`src/rtl/parallel2serial_pkg.sv`:
```
// Shared constants for the banner transmit path serializer.
// Holds the state encoding and the counter-width helper.
package parallel2serial_pkg;

  typedef enum logic {
    IDLE = 1'b0,
    SEND = 1'b1
  } p2s_state_t;

  // A single-word load still needs a one-bit counter.
  function automatic int cnt_width(input int n);
    return (n > 1) ? $clog2(n) : 1;
  endfunction

endpackage

```
`src/rtl/parallel2serial_if.sv`:
```
// Word stream from the serializer to its consumer (valid/ready handshake).
interface parallel2serial_if #(
  parameter int W = 8
);
  logic [W-1:0] data_out;
  logic         out_valid;
  logic         out_ready;

  modport master (output data_out, output out_valid, input out_ready);
  modport slave  (input data_out, input out_valid, output out_ready);
endinterface

```
`src/rtl/parallel2serial.sv`:
```
// Splits a wide word into N sub-words of W bits, most significant first,
// over a valid/ready stream.
//
// state | meaning
// IDLE  | waiting for start; data_out is stale
// SEND  | presenting sub-word cnt, advancing on each transfer
module parallel2serial
  import parallel2serial_pkg::*;
#(
  parameter int W = 8,
  parameter int N = 4
) (
  input  logic                   clk,
  input  logic                   reset,
  input  logic [W*N-1:0]         data_in,
  input  logic                   start,
  output logic                   busy,
  output logic                   done_tick,
  parallel2serial_if.master      stream
);

  localparam int              CW   = cnt_width(N);
  localparam logic [CW-1:0]   LAST = CW'(N - 1);

  p2s_state_t      state;
  logic [W*N-1:0]  shreg;
  logic [CW-1:0]   cnt;
  logic            valid_q;
  logic            xfer;

  assign xfer             = valid_q & stream.out_ready;
  assign stream.data_out  = shreg[W*N-1 -: W];
  assign stream.out_valid = valid_q;

  always_ff @(posedge clk) begin
    if (reset) begin
      state     <= IDLE;
      shreg     <= '0;
      cnt       <= '0;
      valid_q   <= 1'b0;
      busy      <= 1'b0;
      done_tick <= 1'b0;
    end else begin
      done_tick <= 1'b0;
      case (state)
        IDLE: begin
          if (start) begin
            shreg   <= data_in;
            cnt     <= '0;
            state   <= SEND;
            valid_q <= 1'b1;
            busy    <= 1'b1;
          end
        end
        SEND: begin
          if (xfer) begin
            // Last word stays in place; data_out is meaningless once idle.
            if (cnt == LAST) begin
              state     <= IDLE;
              valid_q   <= 1'b0;
              busy      <= 1'b0;
              done_tick <= 1'b1;
            end else begin
              shreg <= shreg << W;
              cnt   <= cnt + CW'(1);
            end
          end
        end
        default: state <= IDLE;
      endcase
    end
  end

endmodule

```
`src/flat_wrapper.sv`:
```
// flat-port wrapper written by rule: the top's interface ports become plain ports
module parallel2serial_flat import parallel2serial_pkg::*;
#(
  parameter int W = 8,
  parameter int N = 4
)
  (clk, reset, data_in, start, busy, done_tick, stream_data_out, stream_out_valid, stream_out_ready);
  parallel2serial_if #(.W(W)) stream_i ();
  input  logic clk;
  input  logic reset;
  input  logic [W*N-1:0] data_in;
  input  logic start;
  output logic busy;
  output logic done_tick;
  output wire logic [$bits(stream_i.data_out)-1:0] stream_data_out;
  output wire logic [$bits(stream_i.out_valid)-1:0] stream_out_valid;
  input wire logic [$bits(stream_i.out_ready)-1:0] stream_out_ready;
  assign stream_data_out = stream_i.data_out;
  assign stream_out_valid = stream_i.out_valid;
  assign stream_i.out_ready = stream_out_ready;
  parallel2serial #(.W(W), .N(N)) u_core (.clk(clk), .reset(reset), .data_in(data_in), .start(start), .busy(busy), .done_tick(done_tick), .stream(stream_i));
endmodule
```
`config.mk`:
```
export PLATFORM = ihp-sg13g2
export DESIGN_NAME = parallel2serial_flat
export DESIGN_NICKNAME = d
export VERILOG_FILES = /design/src/rtl/parallel2serial_pkg.sv /design/src/rtl/parallel2serial_if.sv /design/src/rtl/parallel2serial.sv /design/src/flat_wrapper.sv
export SDC_FILE = /design/constraint.sdc
export NUM_CORES = 1
export LEC_CHECK = 0
export ABC_AREA = 1
export BUFFER_PORTS_ARGS = -buffer_cell sg13g2_buf_1
export CAP_MARGIN = 0
export CORE_UTILIZATION = 55
export CTS_CLUSTER_DIAMETER = 40
export DETAILED_ROUTE_END_ITERATION = 12
export GPL_ROUTABILITY_DRIVEN = 0
export PLACE_DENSITY_LB_ADDON = 0.3
export SLEW_MARGIN = 10
export SYNTH_ARGS = -nofsm -noshare
export SYNTH_HDL_FRONTEND = slang
export SYNTH_SLANG_ARGS = --single-unit
```
`constraint.sdc`:
```
create_clock -name clk -period 1.35 [get_ports clk]
set_input_delay 0.27 -clock clk [delete_from_list [all_inputs] [get_ports clk]]
set_output_delay 0.27 -clock clk [all_outputs]
set_load 0.02 [all_outputs]
```
==> results of run 1 <==
==> layout make-up <==
class,count,share of cell area (%)
Tie cell,37,5.77
Inverter,6,1.01
Timing Repair Buffer,70,12.0
Sequential cell,37,38.9
Clock buffer,9,2.81
Clock inverter,3,0.351
Multi-Input combinational cell,227,39.2
==> how the worst min path moves through the flow <==
stage,endpoint,from,depth (start not counted),slack [ns]
floorplan,u_core.cnt[1],u_core.cnt[1],2,0.27
global placement,u_core.cnt[1],u_core.cnt[1],2,0.28
detailed placement,u_core.shreg[2],u_core.shreg[2],2,0.30
CTS,u_core.busy,reset,2,0.21
global route,u_core.done_tick,reset,2,0.20
finish,u_core.done_tick,reset,2,0.22
==> cells by family after synthesis <==
kind of cell	share of synthesized area (%)
buf+inv	8.18
other cells	0.183
flops	45.7
simple gates	45.3
compound gates	0.686
==> sequential cells by signal (all words and copies together), names as in the netlist <==
signal and flops:
u_core.done_tick 1, u_core.busy 1, u_core.state 1, u_core.cnt 2, u_core.shreg 32
==> per-layer routing <==
metal / vias to the layer above / routed length, µm / global-route usage [%]
Metal2: 756 / 3950 / 17.7
Metal4: 0 / 63 / 0
Metal3: 10 / 2780 / 10.2
Metal5: - / 0 / 0
Metal1: 1080 / - / -
==> critical path, cell delays in order, from the launching register on <==
cell and delay, ns:
dfrbpq_1 0.29, buf_1 0.20, buf_1 0.21, nand2_1 0.09
nor2b_1 0.08, nand3_1 0.04, nand2_1 0.05, nor2_1 0.07
==> stage by stage <==
stage / instances / hold WS (ns) / total power [µW] / cell area [µm²] / util (%)
after floorplan: 334 / 0.270 / 2050 / 4230 / -
after global placement: 377 / 0.284 / 2130 / 4510 / 64.2
after detailed placement: 377 / 0.298 / 2140 / 4510 / 64.2
after CTS: 389 / 0.213 / 2650 / 4660 / 66.3
after global routing: 389 / 0.202 / 2760 / 4660 / 66.3
final: 389 / 0.217 / 2640 / 4660 / 66.3
==> power by group <==
part           internal, µW  switching [µW]  total [µW]
registers              1640            43.7        1680
logic                   183             261         443
clock network           251             262         513
==> cell usage in the layout (no fill, tap or decap), drive strengths merged <==
| cell | synthesis | layout |
|---|---|---|
| dfrbpq | 37 | 37 |
| nor2 | 64 | 64 |
| nor2b | 50 | 50 |
| or2 | 1 | 1 |
| a21oi | 3 | 3 |
| nand2 | 74 | 74 |
| buf | 27 | 79 |
| tiehi | 1 | 37 |
| and2 | 1 | 1 |
| inv | 6 | 9 |
| nand3 | 34 | 34 |
==> flow_metrics.tcl, run 1 <==
set metrics [dict create \
    synth_most_common_cell "nand2_1" \
    grt_use_total_pct 6.76 \
    start_kind "flip-flop" \
    slew-limit-headroom_pct 92.5 \
    dpl_worst_slack_ns 0.196 \
    vias 1846 \
    rsz0062_at_grt "false" \
    timing.final.ws_setup_ns 0.188 \
    n_antenna_cell 0 \
    ioPinCount 47 \
    cap_violations 0 \
    arrival_ns 1.27 \
    ys_seq_elements 37 \
    cp_max_fo 8 \
    yosysSeqAreaShare_pct 45.7 \
    cts_tree "built" \
    antenna_found_initial 0 \
    area_delta_synth_final_pct 17.3 \
    fin_crit_sh_pct 86.1 \
    final-seq-area_um2 1810 \
    ff2ff_path_depth 7 \
    post_drt_wl_per_cell_um 17.4 \
    synth_cells 298 \
    syn_area_um2 3970 \
    synth_common_cells "70 x nand2_1, 64 x nor2_1, 50 x nor2b_1, 37 x dfrbpq_1, 34 x nand3_1" \
    dieArea_um2 14400 \
    grt_pass1_wl_um 10800 \
    hold_class "primary input to flip-flop" \
    r2r-end "u_core.shreg[31]" \
    tightest_slew_ns 0.187 \
    finalSetupViolCount 0 \
    synth_area_leader_cell "dfrbpq_1" \
    via_per_inst 4.75 \
    portBuffers 46 \
    clk_pin_slew_ns 0.04 \
    worst-setup-path-type "flip-flop to flip-flop" \
    drv_fanout 0 \
    first_global_vias 1888 \
    drtIter0Drc 65 \
    start_util_pct 56.5 \
    post-cts-setup-buffers 0 \
    avgSynthCellArea_um2 13.3 \
    ys_types 17 \
    htree_levels 3 \
    core-area_um2 7030 \
    fin_nets 424 \
    peakVddDrop_mv 5.52 \
    taps 0 \
    nFillCells 403 \
    holdBufCountCts 0 \
    leakage_uw 0.162 \
    finClkSkew_ns 0.00625 \
    fp.dieW_um 120 \
    worst_ep_required_time_ns 1.45 \
    fp.dieH_um 120 \
    cts_buffers 9 \
    synthDominantCellAreaShare_pct 45.7 \
    ys_top_cells_by_area "dfrbpq_1 46%, nand2_1 13%, nor2_1 12%" \
    multi_input_area_um2 1820 \
    grt_max_degree 9 \
    final_layout_size_suffix_gt1_share_pct 5.91 \
    numClockSinks 37 \
    tns_ns 0 \
    detail-route-antenna-nets 0 \
    fmax_mhz 861 \
    drc_errors 0 \
    power_density_nw_per_um2 567 \
    hold_violations 0 \
    min_period_ns 1.16 \
    cp-startpoint "u_core.state" \
    root_buffer "buf_4" \
    routed_wl_um 6790 \
    r2r-start "u_core.state" \
    status "completed" \
    r2r_slack_ns 0.19 \
    clock_path_buffers 2 \
    slew_violations 0 \
    crit_path_end_kind "flip-flop" \
    drt-pass1-iter-count 4 \
    postCtsResizedCells 0 \
    cp-endpoint "u_core.shreg[31]" \
    clk_latency_ns 0.23 \
    hpwlAfterDp_um 5500 \
    synth-main-ff-cell "dfrbpq_1" \
    grt.overflow.total 0 \
    ys_warn_count 1 \
    rows 22 \
]
(Power assumes the default switching activity.)
==> run 2, diff against run 1 <==
--- a/config.mk
+++ b/config.mk
@@ -5,7 +5,6 @@
 export SDC_FILE = /design/constraint.sdc
 export NUM_CORES = 1
 export LEC_CHECK = 0
-export ABC_AREA = 1
 export BUFFER_PORTS_ARGS = -buffer_cell sg13g2_buf_1
 export CAP_MARGIN = 0
 export CORE_UTILIZATION = 55
==> run 2 against run 1 <==
Compared with the run above:
- total power shrank 11%
- worst hold slack gained 0.026 ns
- critical endpoint is now u_core.shreg[29]
- register-to-register slack gained 0.02 ns
- count of clock-buffer cells in the layout is the same
- largest cell class is now registers
- critical path type unchanged
- clock skew shrank 0.0032 ns
- sequential power shrank 4%
- clock power shrank 4.7%
==> flow_metrics.tcl, run 2 <==
set metrics [dict create \
    status "completed" \
    drv_fanout 0 \
    final_util_pct 67.8 \
    avgSynthCellArea_um2 17.4 \
    worst-setup-path-type "flip-flop to flip-flop" \
    p_seq_share_pct 68.4 \
    r2r-start "u_core.state" \
    slew_violations 0 \
    peakVddDrop_mv 3.47 \
    post_drt_wl_per_cell_um 20.5 \
    final_layout_size_suffix_gt1_share_pct 8.80 \
    taps 0 \
    drtIter0Drc 62 \
    p_int_uw 1930 \
    ys_seq_elements 37 \
    crit_path_end_kind "flip-flop" \
    min_period_ns 1.14 \
    critical-path-top-delay-family "buffers and inverters" \
    drc_errors 0 \
    cts_tree "built" \
    max_stage_delay_ns 0.26 \
    ys_types 19 \
    wl_metal3_um 2350 \
    yosysSeqAreaShare_pct 53.7 \
    fp.dieH_um 113 \
    rsz0062_at_grt "false" \
    synthDominantCellAreaShare_pct 53.7 \
    hpwlAfterDp_um 4710 \
    tightest_slew_ns 0.190 \
    slew-limit-headroom_pct 92.4 \
    mostFrequentLayoutCells "64 x buf_1, 49 x o21ai_1, 37 x dfrbpq_1, 37 x tiehi, 25 x nand2b_1" \
    final_common_cell "buf_1" \
    cp_max_fo 8 \
    largest_reg_flops 32 \
    area_delta_synth_final_pct 18.2 \
    syn_area_um2 3370 \
    leakage_uw 0.134 \
    cap_violations 0 \
    hold_class "primary input to flip-flop" \
    ys_top_cells_by_area "dfrbpq_1 54%, o21ai_1 13%, nand2b_1 6.7%" \
    ys_warn_count 1 \
    r2r-end "u_core.shreg[29]" \
    synth-main-ff-cell "dfrbpq_1" \
    whs_endpoint "u_core.busy" \
    dieArea_um2 12800 \
    antenna_found_initial 0 \
    finClkSkew_ns 0.00306 \
    synth_most_common_cell "o21ai_1" \
    start_util_pct 57.4 \
    portBuffers 46 \
    grt_pass1_wl_um 9520 \
    grt.overflow.total 0 \
    rows 20 \
    drt-pass1-iter-count 4 \
    post-cts-setup-buffers 0 \
    clk_pin_slew_ns 0.04 \
    worst_ep_required_time_ns 1.45 \
    switching_share_pct 17.8 \
    largestRegisters "u_core.shreg x32, u_core.cnt x2" \
    wl_metal2_um 3360 \
    fin_nets 319 \
    ff2ff_path_depth 6 \
    slowest_stage "dfrbpq_1" \
    hold-path-cell-count 2 \
    routed_wl_um 5810 \
    holdBufCountCts 0 \
    synth_common_cells "49 x o21ai_1, 37 x dfrbpq_1, 25 x nand2b_1, 18 x buf_1, 17 x a21oi_1" \
    hold_violations 0 \
    critPathBufInv 3 \
    detail-route-antenna-nets 0 \
    grt_max_degree 9 \
    arrival_ns 1.24 \
    core-area_um2 5880 \
    htree_levels 3 \
    fmax_mhz 878 \
    largest-register "u_core.shreg" \
    first_global_vias 1597 \
    numClockSinks 37 \
    root_buffer "buf_4" \
    r2r_slack_ns 0.21 \
    dpl_worst_slack_ns 0.171 \
    timing.final.ws_setup_ns 0.211 \
    crit_chain "and3_1 -> a21o_2 -> buf_8 -> buf_2 -> buf_1 -> a21oi_2" \
    cts_buffers 9 \
    worstHoldStart "reset" \
    synth_cells 194 \
    power_density_nw_per_um2 589 \
    vias 1487 \
    fin_crit_sh_pct 84.3 \
    synth_area_leader_cell "dfrbpq_1" \
    hold_ws_ns 0.243 \
    clockPowerShare_pct 20.8 \
    ioPinCount 47 \
    wl_metal4_um 107 \
    postCtsResizedCells 0 \
    finalSetupViolCount 0 \
    p_comb_share_pct 10.8 \
    clock_path_buffers 2 \
    grt_use_total_pct 6.88 \
    start_kind "flip-flop" \
    power.switching_uw 417 \
    via_per_inst 5.24 \
    tns_ns 0 \
    fp.dieW_um 113 \
    clk_latency_ns 0.22 \
    n_antenna_cell 0 \
]
## run 2: changes by cell type in the layout (fill, tap and decap cells not counted), moves of 8 or more
cell	before	now
a21oi_1	3	17
a22oi_1	0	8
o21ai_1	0	49
nand2_1	70	1
nor2b_1	50	2
nor2_1	64	10
nand3_1	34	0
a21oi_2	0	11
nand2b_1	0	25
## run 2: cells by family after synthesis
group	Yosys count	share of synthesized area, %
AOI/OAI and AO/OA	86	25.5
muxes	1	0.538
DFF	37	53.7
other	1	0.215
buffers and inverters	28	9.52
and+or+nand+nor	41	10.5
## run 2: power by group through the flow
stage / registers [µW] / logic, µW / clock network (µW)
final: 1610 / 253 / 489
after global routing: 1610 / 283 / 553
after CTS: 1610 / 252 / 509
after detailed placement: 1620 / 251 / 0
after global placement: 1620 / 243 / 0
after floorplan: 1610 / 211 / 0
## run 2: cell type report
class,count,area (µm²)
fill,306,1890
sequential,37,1810
multi-input combinational,128,1230
timing repair buffer,68,515
tie,37,269
clock buffer,9,131
clock inverter,3,16.3
inverter,2,10.9
## run 2: worst max path at each step
stage / cells past startpoint / endpoint / from
3_5_place_dp: 7 / u_core.shreg[29] / stream_out_ready
5_1_grt: 6 / u_core.shreg[8] / u_core.state
3_3_place_gp: 7 / u_core.shreg[24] / stream_out_ready
6_report: 6 / u_core.shreg[29] / u_core.state
4_1_cts: 6 / u_core.shreg[29] / u_core.state
2_1_floorplan: 7 / u_core.shreg[23] / stream_out_ready
## run 2: routing by layer
layer   share of wire (%)  track usage, %  vias up
Metal3                 40            9.63       21
Metal2                 58            19.1      634
Metal4                1.8               0        0
Metal5                  0               0        -
Metal1                  -               -      832
## run 2: through the flow
step	area (µm²)	total power, µW	cells
CTS	3990	2370	284
global route	3990	2450	284
finish	3990	2350	284
global placement	3840	1860	272
detailed placement	3840	1870	272
floorplan	3640	1820	230
==> run 3, diff against run 2 <==
--- a/config.mk
+++ b/config.mk
@@ -7,7 +7,7 @@
 export LEC_CHECK = 0
 export BUFFER_PORTS_ARGS = -buffer_cell sg13g2_buf_1
 export CAP_MARGIN = 0
-export CORE_UTILIZATION = 55
+export CORE_UTILIZATION = 54
 export CTS_CLUSTER_DIAMETER = 40
 export DETAILED_ROUTE_END_ITERATION = 12
 export GPL_ROUTABILITY_DRIVEN = 0
==> constraint.sdc (replaced) <==
create_clock -name clk -period 1.11 [get_ports clk]
set_input_delay 0.222 -clock clk [delete_from_list [all_inputs] [get_ports clk]]
set_output_delay 0.222 -clock clk [all_outputs]
set_load 0.02 [all_outputs]
==> run 3 against run 2 <==
Compared with the run above:
- worst hold slack got worse by 0.043 ns
- first-iteration DRC count increased by 8.1%
- maximum frequency increased by 13%
- cell area increased by 2.5%
- global-route usage decreased by 0.24 points
- via count increased by 0.54%
==> flow_metrics.tcl, run 3 (synthesis results as in run 2) <==
set metrics [dict create \
    hpwlAfterDp_um 4670 \
    slew-limit-headroom_pct 90.8 \
    hold_class "primary input to flip-flop" \
    root_buffer "buf_4" \
    clock_path_buffers 2 \
    wl_metal3_um 2460 \
    grt.overflow.total 0 \
    first_global_vias 1555 \
    n_antenna_cell 0 \
    dieArea_um2 13000 \
    taps 0 \
    status "completed" \
    clk_pin_slew_ns 0.04 \
    largest-register "u_core.shreg" \
    cts_tree "built" \
    wl_metal2_um 3420 \
    routed_wl_um 5910 \
    nFillCells 324 \
    max_stage_delay_ns 0.21 \
    portBuffers 46 \
    area_delta_synth_final_pct 21.1 \
    drtIter0Drc 67 \
    grt_max_degree 9 \
    largest_reg_flops 32 \
    wl_metal4_um 39 \
    mostFrequentLayoutCells "66 x buf_1, 49 x o21ai_1, 37 x tiehi, 36 x dfrbpq_1, 25 x nand2b_1" \
    multi_input_area_um2 1230 \
    fin_nets 324 \
    finClkSkew_ns 0.00358 \
    rsz0062_at_grt "false" \
    peakVddDrop_mv 5.40 \
    p_comb_share_pct 11.4 \
    power.switching_uw 520 \
    rows 20 \
    worst-setup-path-type "flip-flop to flip-flop" \
    drt-pass1-iter-count 4 \
    start_kind "flip-flop" \
    leakage_uw 0.133 \
    grt_use_total_pct 6.65 \
    power_density_nw_per_um2 706 \
    cts_buffers 9 \
    final_layout_size_suffix_gt1_share_pct 10.0 \
    drv_fanout 0 \
    grt_pass1_wl_um 9270 \
    min_period_ns 1.01 \
    cap_violations 0 \
    crit_chain "and3_1 -> a21o_2 -> buf_4 -> buf_2 -> o21ai_1 -> a21oi_1" \
    switching_share_pct 18.0 \
    clk_latency_ns 0.22 \
    start_util_pct 56.7 \
    antenna_found_initial 0 \
    worst_ep_required_time_ns 1.20 \
    via_per_inst 5.17 \
    post_drt_wl_per_cell_um 20.5 \
    htree_levels 3 \
    numClockSinks 37 \
    fin_crit_sh_pct 90.8 \
    vias 1495 \
    r2r_slack_ns 0.10 \
    final-seq-area_um2 1810 \
    p_seq_share_pct 67.7 \
    detail-route-antenna-nets 0 \
    tns_ns 0 \
    p_total_uw 2880 \
    tightest_slew_ns 0.230 \
    drc_errors 0 \
    ioPinCount 47 \
    fp.dieW_um 114 \
    largestRegisters "u_core.shreg x32, u_core.cnt x2" \
    slowest_stage "dfrbpq_2" \
    hold_violations 0 \
    finalSetupViolCount 0 \
    cp_max_fo 6 \
    crit_path_end_kind "flip-flop" \
    arrival_ns 1.09 \
    core-area_um2 5950 \
    clockPowerShare_pct 21.0 \
    final_common_cell "buf_1" \
    slew_violations 0 \
    fmax_mhz 992 \
    p_int_uw 2360 \
    final_util_pct 68.7 \
    fp.dieH_um 114 \
]
[run 3: timing repair]
item,4_1_cts,5_1_grt
hold buffers,0,0
setup buffers,0,3
gates resized for setup,0,2
endpoints found under the setup margin,0,11
[run 3: final cells by class]
class	instances	share of cell area, %
multi-input cells	128	30.2
repair buffers	73	15.0
clock buffers	9	3.20
tie cells	37	6.57
inverters	2	0.266
flip-flops and latches	37	44.4
clock inverters	3	0.400
[run 3: power groups by stage]
stage	Combinational, µW	Sequential [µW]	Clock (µW)
after floorplan	256	1960	0
after CTS	322	1950	618
after detailed placement	320	1970	0
final	328	1950	604
after global routing	368	1960	669
after global placement	311	1970	0
[run 3: final timing paths]
| path | startpoint | end | cells after the start |
|---|---|---|---|
| worst min register to register | u_core.shreg[0] | u_core.shreg[0] | 2 |
| worst min-delay path | data_in[6] | u_core.shreg[6] | 3 |
| worst max-delay path | u_core.state | u_core.shreg[14] | 6 |
| worst max register to register | u_core.state | u_core.shreg[14] | 6 |
[run 3: stage by stage]
| step | hold WS [ns] | area [µm²] | worst slack [ns] | instances |
|---|---|---|---|---|
| 2_1_floorplan | 0.274 | 3640 | 0.130 | 230 |
| 3_3_place_gp | 0.293 | 3910 | 0.0776 | 274 |
| 3_5_place_dp | 0.299 | 3910 | 0.0351 | 274 |
| 4_1_cts | 0.191 | 4060 | 0.0202 | 286 |
| 5_1_grt | 0.177 | 4090 | 0.0309 | 289 |
| 6_report | 0.199 | 4090 | 0.102 | 289 |
[run 3: layer usage]
| layer | vias up | GRT usage [%] | share of wire, % |
|---|---|---|---|
| Metal4 | 0 | 0 | 0.66 |
| Metal3 | 10 | 9.33 | 42 |
| Metal2 | 640 | 18.4 | 58 |
| Metal5 | - | 0 | 0 |
| Metal1 | 845 | - | - |
[run 3: worst max-delay path: cells and delay by family (launching register included)]
family,cells,cell delay (ns)
compound gates,3,0.31
buf+inv,2,0.22
simple gates,1,0.15
flops,1,0.21
